$ cat config.mk
export PLATFORM = ihp-sg13g2
export DESIGN_NAME = debug_frame_uart_tx
export DESIGN_NICKNAME = d
export VERILOG_FILES = /design/src/rtl/debug_frame_uart_tx.sv
export SDC_FILE = /design/constraint.sdc
export NUM_CORES = 1
export LEC_CHECK = 0
export ABC_AREA = 1
export BUFFER_PORTS_ARGS = -buffer_cell sg13g2_buf_2
export CELL_PAD_IN_SITES_DETAIL_PLACEMENT = 0
export CELL_PAD_IN_SITES_GLOBAL_PLACEMENT = 1
export CORE_MARGIN = 25
export CORE_UTILIZATION = 42
export CTS_CLUSTER_DIAMETER = 80
export CTS_CLUSTER_SIZE = 4
export DETAILED_ROUTE_END_ITERATION = 10
export MAX_ROUTING_LAYER = Metal4
export PLACE_DENSITY = 0.75
export SETUP_SLACK_MARGIN = 0.3
export SYNTH_ARGS = -nofsm -noshare
export SYNTH_HDL_FRONTEND = slang
export SYNTH_SLANG_ARGS = --single-unit
$ cat constraint.sdc
create_clock -name clk -period 2.5 [get_ports clk]
set_input_delay 0.5 -clock clk [delete_from_list [all_inputs] [get_ports clk]]
set_output_delay 0.5 -clock clk [all_outputs]
set_load 0.005 [all_outputs]
$ cat src/rtl/debug_frame_uart_tx.sv
// ============================================================================
// Module   : debug_frame_uart_tx
// Purpose  : Sends one 10-byte debug frame (sync, cmd, addr, data, checksum)
//            per valid/ready request as UART 8N1 on TXD.
// Revision : 1.0
// ============================================================================
`default_nettype none

module debug_frame_uart_tx #(
  parameter int unsigned BAUD_PERIOD = 868
) (
  input  logic        clk,
  input  logic        sync_reset,
  input  logic        frame_valid,
  output logic        frame_ready,
  input  logic [7:0]  frame_cmd,
  input  logic [15:0] frame_addr,
  input  logic [31:0] frame_data,
  output logic        TXD,
  output logic        busy,
  output logic        frame_done
);

  localparam logic [1:0]  c_ST_IDLE   = 2'd0;
  localparam logic [1:0]  c_ST_START  = 2'd1;
  localparam logic [1:0]  c_ST_DATA   = 2'd2;
  localparam logic [1:0]  c_ST_STOP   = 2'd3;

  localparam logic [15:0] c_BAUD_LOAD = 16'(BAUD_PERIOD - 1);
  localparam logic [3:0]  c_LAST_BYTE = 4'd9;
  localparam logic [2:0]  c_LAST_BIT  = 3'd7;
  localparam logic [7:0]  c_SYNC0     = 8'h5A;
  localparam logic [7:0]  c_SYNC1     = 8'hA5;

  logic [1:0]  state_q,    state_d;
  logic [15:0] baud_cnt_q, baud_cnt_d;
  logic [2:0]  bit_idx_q,  bit_idx_d;
  logic [3:0]  byte_idx_q, byte_idx_d;
  logic [79:0] buf_q,      buf_d;
  logic        txd_q,      txd_d;
  logic        busy_q,     busy_d;
  logic        done_q,     done_d;

  logic        w_accept;
  logic        w_baud_end;
  logic [7:0]  w_sum;
  logic [7:0]  w_checksum;
  logic [79:0] w_frame;
  logic [7:0]  w_cur_byte;

  assign frame_ready = (state_q == c_ST_IDLE) && !sync_reset;
  assign w_accept    = frame_valid && frame_ready;
  assign w_baud_end  = (baud_cnt_q == 16'd0);

  // Checksum makes the mod-256 sum of bytes 2..9 come out to zero.
  assign w_sum = frame_cmd
               + frame_addr[15:8] + frame_addr[7:0]
               + frame_data[31:24] + frame_data[23:16]
               + frame_data[15:8]  + frame_data[7:0];
  assign w_checksum = ~w_sum + 8'd1;

  // Byte 0 sits in bits [7:0] so byte_idx addresses the buffer directly.
  assign w_frame = {w_checksum,
                    frame_data[7:0], frame_data[15:8],
                    frame_data[23:16], frame_data[31:24],
                    frame_addr[7:0], frame_addr[15:8],
                    frame_cmd, c_SYNC1, c_SYNC0};

  assign w_cur_byte = buf_q[{byte_idx_q, 3'b000} +: 8];

  always_comb begin
    state_d    = state_q;
    baud_cnt_d = baud_cnt_q;
    bit_idx_d  = bit_idx_q;
    byte_idx_d = byte_idx_q;
    buf_d      = buf_q;
    txd_d      = txd_q;
    busy_d     = busy_q;
    done_d     = 1'b0;

    case (state_q)
      c_ST_IDLE: begin
        txd_d = 1'b1;
        if (w_accept) begin
          state_d    = c_ST_START;
          buf_d      = w_frame;
          byte_idx_d = 4'd0;
          bit_idx_d  = 3'd0;
          baud_cnt_d = c_BAUD_LOAD;
          txd_d      = 1'b0;
          busy_d     = 1'b1;
        end
      end

      c_ST_START: begin
        if (w_baud_end) begin
          state_d    = c_ST_DATA;
          bit_idx_d  = 3'd0;
          baud_cnt_d = c_BAUD_LOAD;
          txd_d      = w_cur_byte[0];
        end else begin
          baud_cnt_d = baud_cnt_q - 16'd1;
        end
      end

      c_ST_DATA: begin
        if (w_baud_end) begin
          baud_cnt_d = c_BAUD_LOAD;
          if (bit_idx_q == c_LAST_BIT) begin
            state_d = c_ST_STOP;
            txd_d   = 1'b1;
          end else begin
            bit_idx_d = bit_idx_q + 3'd1;
            txd_d     = w_cur_byte[bit_idx_q + 3'd1];
          end
        end else begin
          baud_cnt_d = baud_cnt_q - 16'd1;
        end
      end

      c_ST_STOP: begin
        if (w_baud_end) begin
          if (byte_idx_q == c_LAST_BYTE) begin
            state_d = c_ST_IDLE;
            txd_d   = 1'b1;
            busy_d  = 1'b0;
            done_d  = 1'b1;
          end else begin
            state_d    = c_ST_START;
            byte_idx_d = byte_idx_q + 4'd1;
            baud_cnt_d = c_BAUD_LOAD;
            txd_d      = 1'b0;
          end
        end else begin
          baud_cnt_d = baud_cnt_q - 16'd1;
        end
      end

      default: begin
        state_d = c_ST_IDLE;
        txd_d   = 1'b1;
        busy_d  = 1'b0;
      end
    endcase
  end

  always_ff @(posedge clk) begin
    if (sync_reset) begin
      state_q    <= c_ST_IDLE;
      baud_cnt_q <= 16'd0;
      bit_idx_q  <= 3'd0;
      byte_idx_q <= 4'd0;
      buf_q      <= 80'd0;
      txd_q      <= 1'b1;
      busy_q     <= 1'b0;
      done_q     <= 1'b0;
    end else begin
      state_q    <= state_d;
      baud_cnt_q <= baud_cnt_d;
      bit_idx_q  <= bit_idx_d;
      byte_idx_q <= byte_idx_d;
      buf_q      <= buf_d;
      txd_q      <= txd_d;
      busy_q     <= busy_d;
      done_q     <= done_d;
    end
  end

  assign TXD        = txd_q;
  assign busy       = busy_q;
  assign frame_done = done_q;

endmodule

`default_nettype wire

==> metrics.txt, run 1 <==
status=finished, violations left; failing checks=fanout limit, setup timing; XOR/XNOR share of the synthesized area=8.33%; H-tree depth=4; crit path launch=baud_cnt_q[0]$_SDFFE_PP0P_; Synth-to-Final Area Change=36.0%; gr ovfl total=0; pin count of the biggest net entering global routing=17; nets@finish=1256; post-synth top area share=42.2%; flop-to-flop setup slack=-0.20 ns; Residual DRC=0; die area=44300 µm²; DRT Pass-1 Iters=4; placed cell area=12800 µm²; dpl hpwl=18400 µm; fin util=57.9%; Clock Tree Buf Depth=2; Reg2Reg Depth=33; CP max-delay cell=dfrbpq_2; Pwr Density=456 nW/µm²; post-layout min period=2.70 ns; mapped cell area=10800 µm²; CP max stage delay=0.19 ns; Total Routing Usage GR=10.2%; vias per cell=5.06; post-synthesis mux area share=0%; WL Metal4=519 µm; Final Cell Area=14700 µm²; Achievable Freq=0.371 GHz; DR WL Metal3=10400 µm; Worst Skew=0.00268 ns; register bit total from synthesis=93; Clk Latency, worst-skew pair=0.30 ns; unrepaired setup endpoints after global routing=yes; starting density of the core=42.6%; R2R Path Start=baud_cnt_q[0]$_SDFFE_PP0P_; register area share after synthesis=42.2%; Num CTS Buffers=17; post-route ant nets=0; Starting DRT DRC Count=262; Tcrit/Tclk final=108%; Tapcell Cnt=0; first-pass GRT wire length=38600 µm; Die Wd=210 µm; port bufs=62; Placer Congestion=0.618; Metal2 wire length=13400 µm; CTS sink cnt=93; Boundary Pins=63; R2R Path End=baud_cnt_q[3]$_SDFFE_PP0P_; worst setup margin=-0.197 ns; CP Capture Type=flip-flop; post-synth top area cell=dfrbpq_1; Routed WL=24300 µm; DR top layer=Metal4; vias in the first global route=6256; Worst setup SP type=flip-flop; Die Height=210 µm; worst min path class=flip-flop to flip-flop; leakage=728 nW; kind of critical path=flip-flop to flip-flop; Slew @ Worst Pin=0.342 ns; Worst EP arrival=2.86 ns; Crit Path Max Fanout=4; Tot Pwr=0.00671 W; max_slew headroom=86.3%; pre-CTS setup slack=-0.195 ns; crit path to=baud_cnt_q[3]$_SDFFE_PP0P_; crit-path most repeated cell=buf_1; CTS tree=built; Fin Setup TNS=-0.292 ns; Root Buffer=buf_8; CORE AREA=25400 µm²; Synth area leaders=dfrbpq_1 (42%), nand2_1 (12%), o21ai_1 (8.7%); number of max-cap violations=0; Clock transition at path regs=0.03 ns; count of final hold-check violations=0; Mapped Avg Cell Area=13.3 µm²; Antenna diodes=0; Routed WL per cell=20.3 µm; largest family of logic cells by synthesized area=simple AND/OR/NAND/NOR gates; maximum VDD drop=17600 µV; post-synthesis simple-gate area fraction=23.6%; cts hold-fix bufs=0; layout cell share with drive strength beyond 1=14.5%; initial antenna violation count=0; library cells used by synthesis=29; Critical Path RT=2.67 ns; Slew Viols, Final=0; setup violators final=2; Warnings, synthesis=1; vias=6058; max-fanout violation count=1; compound-cell area share of the yosys netlist=17.4%; FP Rows=42; cells after synthesis=812
critical path, delay by kind of cell, from the launching register on:
family / cells / cell delay (ns)
simple gates: 2 / 0.14
buf+inv: 29 / 2.04
flops: 1 / 0.19
compound gates: 2 / 0.19
flip-flops by register name, summed over array words and instances (netlist names):
name / flops
frame_done: 1
buf_q: 65
baud_cnt_q: 16
byte_idx_q: 4
state_q: 2
TXD: 1
busy: 1
bit_idx_q: 3
power by group:
part	total, W	switching [W]	internal [W]
sequential	0.00264	0.000145	0.00249
combinational	0.00265	0.00143	0.00122
clock	0.00142	0.000458	0.000961
through the flow:
step	cells	hold WS [ns]
after CTS	1185	0.292
final	1198	0.287
after global placement	1066	0.279
after global routing	1198	0.301
after detailed placement	1066	0.283
after floorplan	904	0.268
routing by layer:
metal	GRT usage [%]	up-vias
Metal1	-	3378
Metal3	11.5	75
Metal5	-	-
Metal2	18.7	2605
Metal4	0.00982	0
cells in the final DEF, fill, tap and decap left out, drive strengths merged:
master / count
nor2b: 16
nand2b: 9
a22oi: 15
and2: 8
nand3: 33
a221oi: 13
and3: 3
xnor2: 42
nor2: 47
buf: 318
dfrbpq: 93
inv: 128
o21ai: 103
xor2: 20
a21o: 9
nand3b: 6
or2: 1
nor4: 2
a21oi: 53
nand2: 176
tiehi: 93
nor3: 10
kinds of logic (layout without fill, tap and decap cells):
logic type | after synthesis | in the layout
flops | 93 | 93
xor+xnor | 62 | 62
buf+inv | 152 | 446
other cells | 1 | 93
compound gates | 193 | 193
simple gates | 311 | 311
Yosys cell counts, drive strengths merged:
library cell	count
nand2	176
inv	125
o21ai	103
dfrbpq	93
a21oi	53
nor2	47
xnor2	42
nand3	33
buf	27
xor2	20
nor2b	16
a22oi	15
a221oi	13
nor3	10
a21o	9
nand2b	9
and2	8
nand3b	6
and3	3
nor4	2
or2	1
tiehi	1
cell type report:
| class | count | area [µm²] |
|---|---|---|
| Timing Repair Buffer | 301 | 2510 |
| Multi-Input combinational cell | 566 | 5460 |
| Fill cell | 1519 | 10700 |
| Inverter | 125 | 722 |
| Sequential cell | 93 | 4560 |
| Clock inverter | 3 | 16.3 |
| Clock buffer | 17 | 749 |
| Tie cell | 93 | 675 |
worst min path at each step:
stage                                 startpoint                      to  slack [ns]  cells after the start
after floorplan           buf_q[28]$_SDFFE_PP0P_  buf_q[28]$_SDFFE_PP0P_        0.27                      2
after global placement    buf_q[51]$_SDFFE_PP0P_  buf_q[51]$_SDFFE_PP0P_        0.28                      2
after detailed placement  buf_q[16]$_SDFFE_PP0P_  buf_q[16]$_SDFFE_PP0P_        0.28                      2
after CTS                 buf_q[16]$_SDFFE_PP0P_  buf_q[16]$_SDFFE_PP0P_        0.29                      2
after global routing      buf_q[16]$_SDFFE_PP0P_  buf_q[16]$_SDFFE_PP0P_        0.30                      2
final                     buf_q[16]$_SDFFE_PP0P_  buf_q[16]$_SDFFE_PP0P_        0.29                      2
what timing repair did:
item | CTS | global route
endpoints found under the setup margin | 12 | 30
gates resized for setup | 41 | 36
setup buffers | 99 | 13
pin swaps | 48 | 27
No activity file was read; power rests on OpenSTA's default activity.
==> run 2: changes to the inputs <==
--- a/config.mk
+++ b/config.mk
@@ -16,7 +16,6 @@
 export DETAILED_ROUTE_END_ITERATION = 10
 export MAX_ROUTING_LAYER = Metal4
 export PLACE_DENSITY = 0.75
-export SETUP_SLACK_MARGIN = 0.3
 export SYNTH_ARGS = -nofsm -noshare
 export SYNTH_HDL_FRONTEND = slang
 export SYNTH_SLANG_ARGS = --single-unit
==> run 2 against run 1 <==
  * The run ends with fanout limit unresolved
  * Sequential cell count unchanged
  * Register-to-register slack improved by 0.38 ns
  * Clock skew increased by 0.0056 ns
  * Maximum frequency increased by 12%
  * First-iteration DRC count decreased by 27%
  * Clock power about the same
==> metrics.txt, run 2 (same netlist as run 1, synthesis figures left out) <==
cell count after placement=1072 (+0.56%); vias in the first global route=5869 (-6.2%); maximum VDD drop=12200 µV (-31%); setup violators final=0 (-2); dpl hpwl=18500 µm (+0.15%); non-filler instance count after layout=1115 (-6.9%); initial antenna violation count=0 (unchanged); leakage=776 nW (+6.6%); Placer Congestion=0.635 (+2.8%); Routed WL per cell=20.3 µm (+0.40%); starting density of the core=42.6% (unchanged); FP Rows=42 (unchanged); Die Wd=210 µm (unchanged); vias=5688 (-6.1%); Clock transition at path regs=0.03 ns (about the same); max reg flops=65 (unchanged); count of final hold-check violations=0 (unchanged); nets@finish=1173 (-6.6%); DR WL Metal3=9920 µm (-4.4%); number of max-cap violations=0 (unchanged); Routed WL=22700 µm (-6.6%); top flop regs=buf_q: 65 flops, baud_cnt_q: 16 flops, byte_idx_q: 4 flops; CTS tree=built; Starting DRT DRC Count=191 (-27%); Total Routing Usage GR=9.60% (-0.60 points); Pwr Density=458 nW/µm² (+0.32%); WL Metal4=364 µm (-30%); WHS Path Cells=2 (unchanged); Root Buffer=buf_8; fill cell count=1531 (+0.79%); Clock Tree Buf Depth=2 (unchanged); port bufs=62 (unchanged); Largest Register=buf_q; most frequent cells in the layout=nand2_1 (161), buf_1 (150), inv_1 (120), o21ai_1 (103); failing checks=fanout limit; max_slew headroom=87.8% (+1.5 points); Antenna diodes=0 (unchanged); post-route ant nets=0 (unchanged); Residual DRC=0 (unchanged); kind of critical path=input pin to flip-flop; die area=44300 µm² (unchanged); H-tree depth=4 (unchanged); Boundary Pins=63 (unchanged); Achievable Freq=0.416 GHz (+12%); Die Height=210 µm (unchanged); CORE AREA=25400 µm² (unchanged); pin count of the biggest net entering global routing=17 (unchanged); WHS=0.287 ns (-0.000382 ns); status=finished, violations left; Tcrit/Tclk final=96.1% (-12 points); DRT Pass-1 Iters=4 (unchanged); Reg2Reg Depth=27 (-18%); first-pass GRT wire length=35900 µm (-6.8%); commonest non-fill, non-tap cell in the layout=nand2_1; Worst setup SP type=input pin; fin util=54.6% (-3.3 points); unrepaired setup endpoints after global routing=yes; placed cell area=12800 µm² (+0.28%); Slew @ Worst Pin=0.306 ns (-0.0366 ns); layout cell share with drive strength beyond 1=11.7% (-2.8 points); Tapcell Cnt=0 (unchanged); gr ovfl total=0 (unchanged); worst min path class=flip-flop to flip-flop; Final Cell Area=13800 µm² (-5.8%); max-fanout violation count=1 (unchanged); Slew Viols, Final=0 (unchanged); Clk Latency, worst-skew pair=0.30 ns (about the same); Crit Path Max Fanout=3 (-1); Worst Skew=0.00828 ns (+0.00559 ns); Num CTS Buffers=17 (unchanged); CP Capture Type=flip-flop; Metal2 wire length=12400 µm (-7.3%); vias per cell=5.10 (+0.88%); post-layout min period=2.40 ns (-0.295 ns); Worst EP arrival=2.58 ns (-0.28 ns); Synth-to-Final Area Change=28.2%; CTS sink cnt=93 (unchanged); Critical Path RT=2.68 ns (about the same); cts hold-fix bufs=0 (unchanged)
## run 2: area by class of cell
type,count,area (µm²),area share [%]
repair buffers,218,1760,12.7
clock inverters,3,16.3,0.118
multi-input cells,566,5400,39.0
clock buffers,17,749,5.41
flip-flops and latches,93,4560,32.9
inverters,125,695,5.02
tie cells,93,675,4.87
## run 2: through the flow
step | power, W | setup TNS, ns | setup slack, ns
5_1_grt | 0.00673 | -0.202 | -0.105
3_3_place_gp | 0.00470 | -0.538 | -0.208
2_1_floorplan | 0.00411 | 0 | 0.108
6_report | 0.00634 | 0 | 0.0982
4_1_cts | 0.00617 | 0 | 0.0595
3_5_place_dp | 0.00471 | -0.655 | -0.245
## run 2: path summary, 6_finish.rpt
check,slack [ns],endpoint,start
hold reg to reg,0.29,buf_q[24]$_SDFFE_PP0P_,buf_q[24]$_SDFFE_PP0P_
setup reg to reg,0.18,byte_idx_q[3]$_SDFFE_PP0P_,baud_cnt_q[2]$_SDFFE_PP0P_
setup / recovery,0.1,buf_q[79]$_SDFFE_PP0P_,frame_addr[4]
hold / removal,0.29,buf_q[24]$_SDFFE_PP0P_,buf_q[24]$_SDFFE_PP0P_
## run 2: where the power goes
group          internal (W)  switching [W]
Sequential          0.00249       0.000142
Clock              0.000961       0.000465
Combinational      0.000979        0.00130
Total               0.00443        0.00191
## run 2: what timing repair did
action / in CTS / in global routing
setup endpoints to repair: 0 / 8
setup buffers: 0 / 23
gates resized for setup: 0 / 24
## run 2: per-layer routing
metal | global-route usage, % | part of all wire (%) | vias up
Metal4 | 0 | 1.6 | 0
Metal2 | 17.1 | 55 | 2436
Metal1 | - | - | 3198
Metal3 | 11.3 | 44 | 54
Metal5 | - | 0 | -
## run 2: critical path, cell delays in order
cell and delay, ns:
buf_16 0.06, xnor2_1 0.11, xnor2_1 0.12, buf_2 0.10, xor2_1 0.14, xnor2_1 0.15, xnor2_1 0.16, xor2_1 0.18
xnor2_1 0.15, xnor2_1 0.15, xor2_1 0.16, nand2_1 0.08, nand2_2 0.05, nand2_2 0.05, nand2_2 0.05, xnor2_1 0.11
nand2_2 0.08, nand2b_1 0.09, nand3_1 0.04, nand2_1 0.05
==> run 3: changes to the inputs <==
==> constraint.sdc (replaced) <==
create_clock -name clk -period 2.1 [get_ports clk]
set_input_delay 0.42 -clock clk [delete_from_list [all_inputs] [get_ports clk]]
set_output_delay 0.42 -clock clk [all_outputs]
set_load 0.005 [all_outputs]
==> run 3 against run 2 <==
  * The flow finishes with violations (fanout limit, setup timing)
  * Core utilization is 3.1 points higher
  * Sequential share of layout area is 1.7 points lower
  * Sequential power is 19% higher
  * Critical path depth is 5 higher
  * Non-clock buffer count is 84 higher
  * Wire length is 4.9% higher
  * Register-to-register slack worse by 0.15 ns
  * Global-route usage is 0.43 points higher
  * Critical path type unchanged
==> metrics.txt, run 3 (same netlist as run 1, synthesis figures left out) <==
status=finished, violations left; failing checks=fanout limit, setup timing; Starting DRT DRC Count=230 (+20%); Placer Congestion=0.616 (-3.0%); count of final hold-check violations=0 (unchanged); top flop regs=buf_q: 65 flops, baud_cnt_q: 16 flops, byte_idx_q: 4 flops; crit path launch=frame_addr[2]; Worst EP arrival=2.54 ns (-0.04 ns); Synth-to-Final Area Change=35.5%; WL Metal4=730 µm (+100%); Achievable Freq=0.421 GHz; dpl hpwl=19100 µm (+3.3%); R2R Path End=byte_idx_q[3]$_SDFFE_PP0P_; placed cell area=13200 µm² (+3.0%); kind of critical path=input pin to flip-flop; pin count of the biggest net entering global routing=17 (unchanged); Worst Skew=0.0173 ns (+0.00906 ns); cell count after placement=1119 (+4.4%); Tcrit/Tclk final=113%; number of max-cap violations=0 (unchanged); max-fanout violation count=1 (unchanged); H-tree depth=4 (unchanged); Worst setup SP type=input pin; Tapcell Cnt=0 (unchanged); DR WL Metal3=9840 µm (-0.86%); vias per cell=4.95 (-2.9%); CP Capture Type=flip-flop; Root Buffer=buf_8; max_slew headroom=85.4% (-2.4 points); cts hold-fix bufs=0 (unchanged); post-layout min period=2.37 ns; Slew @ Worst Pin=0.365 ns (+0.0598 ns); first-pass GRT wire length=37700 µm (+5.0%); switching part of the total=29.6% (-0.56 points); leakage=722 nW (-7.0%); vias=5941 (+4.4%); Crit Path Max Fanout=3 (unchanged); vias in the first global route=6132 (+4.5%); Residual DRC=0 (unchanged); gr ovfl total=0 (unchanged); Die Height=210 µm (unchanged); starting density of the core=42.6% (unchanged); WHS=0.290 ns (+0.00278 ns); nets@finish=1257 (+7.2%); Num CTS Buffers=17 (unchanged); WHS Path Cells=2 (unchanged); pre-CTS setup slack=-0.538 ns (-0.293 ns); setup violators final=6 (+6); Worst Hold End=buf_q[47]$_SDFFE_PP0P_; Total Routing Usage GR=10.0% (+0.43 points); CTS sink cnt=93 (unchanged); Largest Register=buf_q; maximum VDD drop=9600 µV (-21%); R2R Path Start=baud_cnt_q[2]$_SDFFE_PP0P_; Fin Setup TNS=-1.19 ns (-1.19 ns); Routed WL per cell=19.8 µm (-2.4%); hold wc startpoint=buf_q[47]$_SDFFE_PP0P_; Routed WL=23800 µm (+4.9%); Die Wd=210 µm (unchanged); Slew Viols, Final=0 (unchanged); Antenna diodes=0 (unchanged); CORE AREA=25400 µm² (unchanged); CTS tree=built; Pwr Density=527 nW/µm² (+15%); worst setup margin=-0.274 ns (-0.372 ns); Metal2 wire length=13200 µm (+6.7%); Seq pwr share=40.7% (-0.8 points); commonest non-fill, non-tap cell in the layout=buf_1; DRT Pass-1 Iters=5 (+1); non-filler instance count after layout=1199 (+7.5%); layout cell share with drive strength beyond 1=12.9% (+1.2 points); Boundary Pins=63 (unchanged); P_sw=0.00228 W (+19%); initial antenna violation count=0 (unchanged); post-route ant nets=0 (unchanged); fill cell count=1562 (+2.0%); flop-to-flop setup slack=0.03 ns (-0.15 ns); Critical Path RT=2.27 ns (-0.41 ns); Reg2Reg Depth=27 (unchanged); port bufs=62 (unchanged); unrepaired setup endpoints after global routing=yes; Clock transition at path regs=0.03 ns (about the same); clock share of power=21.9% (-0.6 points); Clk Latency, worst-skew pair=0.30 ns (about the same); worst min path class=flip-flop to flip-flop; Internal=0.00543 W (+22%); FP Rows=42 (unchanged); combinational share of power=37.4% (+1.4 points); max reg flops=65 (unchanged); Clock Tree Buf Depth=2 (unchanged); most frequent cells in the layout=buf_1 (222), nand2_1 (159), inv_1 (117), o21ai_1 (103), tiehi (93); Final Cell Area=14600 µm² (+5.7%); die area=44300 µm² (unchanged)
run 3: layout make-up:
type	instances	area (µm²)	share of cell area [%]
Tie cell	93	675	4.61
Timing Repair Buffer	302	2490	17.0
Multi-Input combinational cell	566	5420	37.0
Sequential cell	93	4560	31.2
Clock buffer	17	749	5.12
Clock inverter	3	16.3	0.112
Inverter	125	715	4.89
run 3: power by group through the flow:
stage,clock network (W),registers [W],logic (W)
finish,0.00169,0.00314,0.00288
global placement,0,0.00316,0.00257
global route,0.00179,0.00317,0.00322
floorplan,0,0.00310,0.00182
CTS,0.00172,0.00314,0.00274
detailed placement,0,0.00316,0.00261
run 3: layer usage:
layer | share of wire (%) | track usage [%]
Metal5 | 0 | -
Metal2 | 56 | 18.6
Metal3 | 41 | 10.9
Metal4 | 3.1 | 0.334
run 3: per-stage QoR:
step / total power (W) / util, %
floorplan: 0.00492 / -
global placement: 0.00573 / 51.9
detailed placement: 0.00577 / 51.9
CTS: 0.00760 / 57.2
global route: 0.00818 / 57.7
finish: 0.00771 / 57.7
run 3: repair_timing:
action,in CTS,in global routing
gates cloned,0,0
setup buffers,55,14
pin swaps,34,20
setup endpoints to repair,5,29
gates resized for setup,27,21
run 3: how the worst max path moves through the flow:
stage | to | cells after the start | slack (ns)
floorplan | buf_q[79]$_SDFFE_PP0P_ | 22 | -0.19
global placement | buf_q[79]$_SDFFE_PP0P_ | 27 | -0.48
detailed placement | buf_q[79]$_SDFFE_PP0P_ | 27 | -0.54
CTS | buf_q[79]$_SDFFE_PP0P_ | 19 | -0.17
global route | buf_q[79]$_SDFFE_PP0P_ | 25 | -0.48
finish | buf_q[79]$_SDFFE_PP0P_ | 25 | -0.27
run 3: critical path, cell delays in order:
cell and delay (ns):
buf_16 0.06, nand2_2 0.04, nand3_1 0.16, buf_2 0.13, nand2_2 0.04, xor2_1 0.14, xnor2_1 0.13, inv_1 0.07
nand2_2 0.04, nand2_2 0.06, xnor2_1 0.13, xnor2_1 0.18, xnor2_1 0.14, nor2b_1 0.07, nand2b_1 0.09, xor2_1 0.11
nor2_1 0.06, inv_1 0.05, nor2_1 0.05, inv_1 0.05, nor2_2 0.07, nand2_2 0.07, nand2b_1 0.09, nand3_1 0.04
nand2_1 0.05
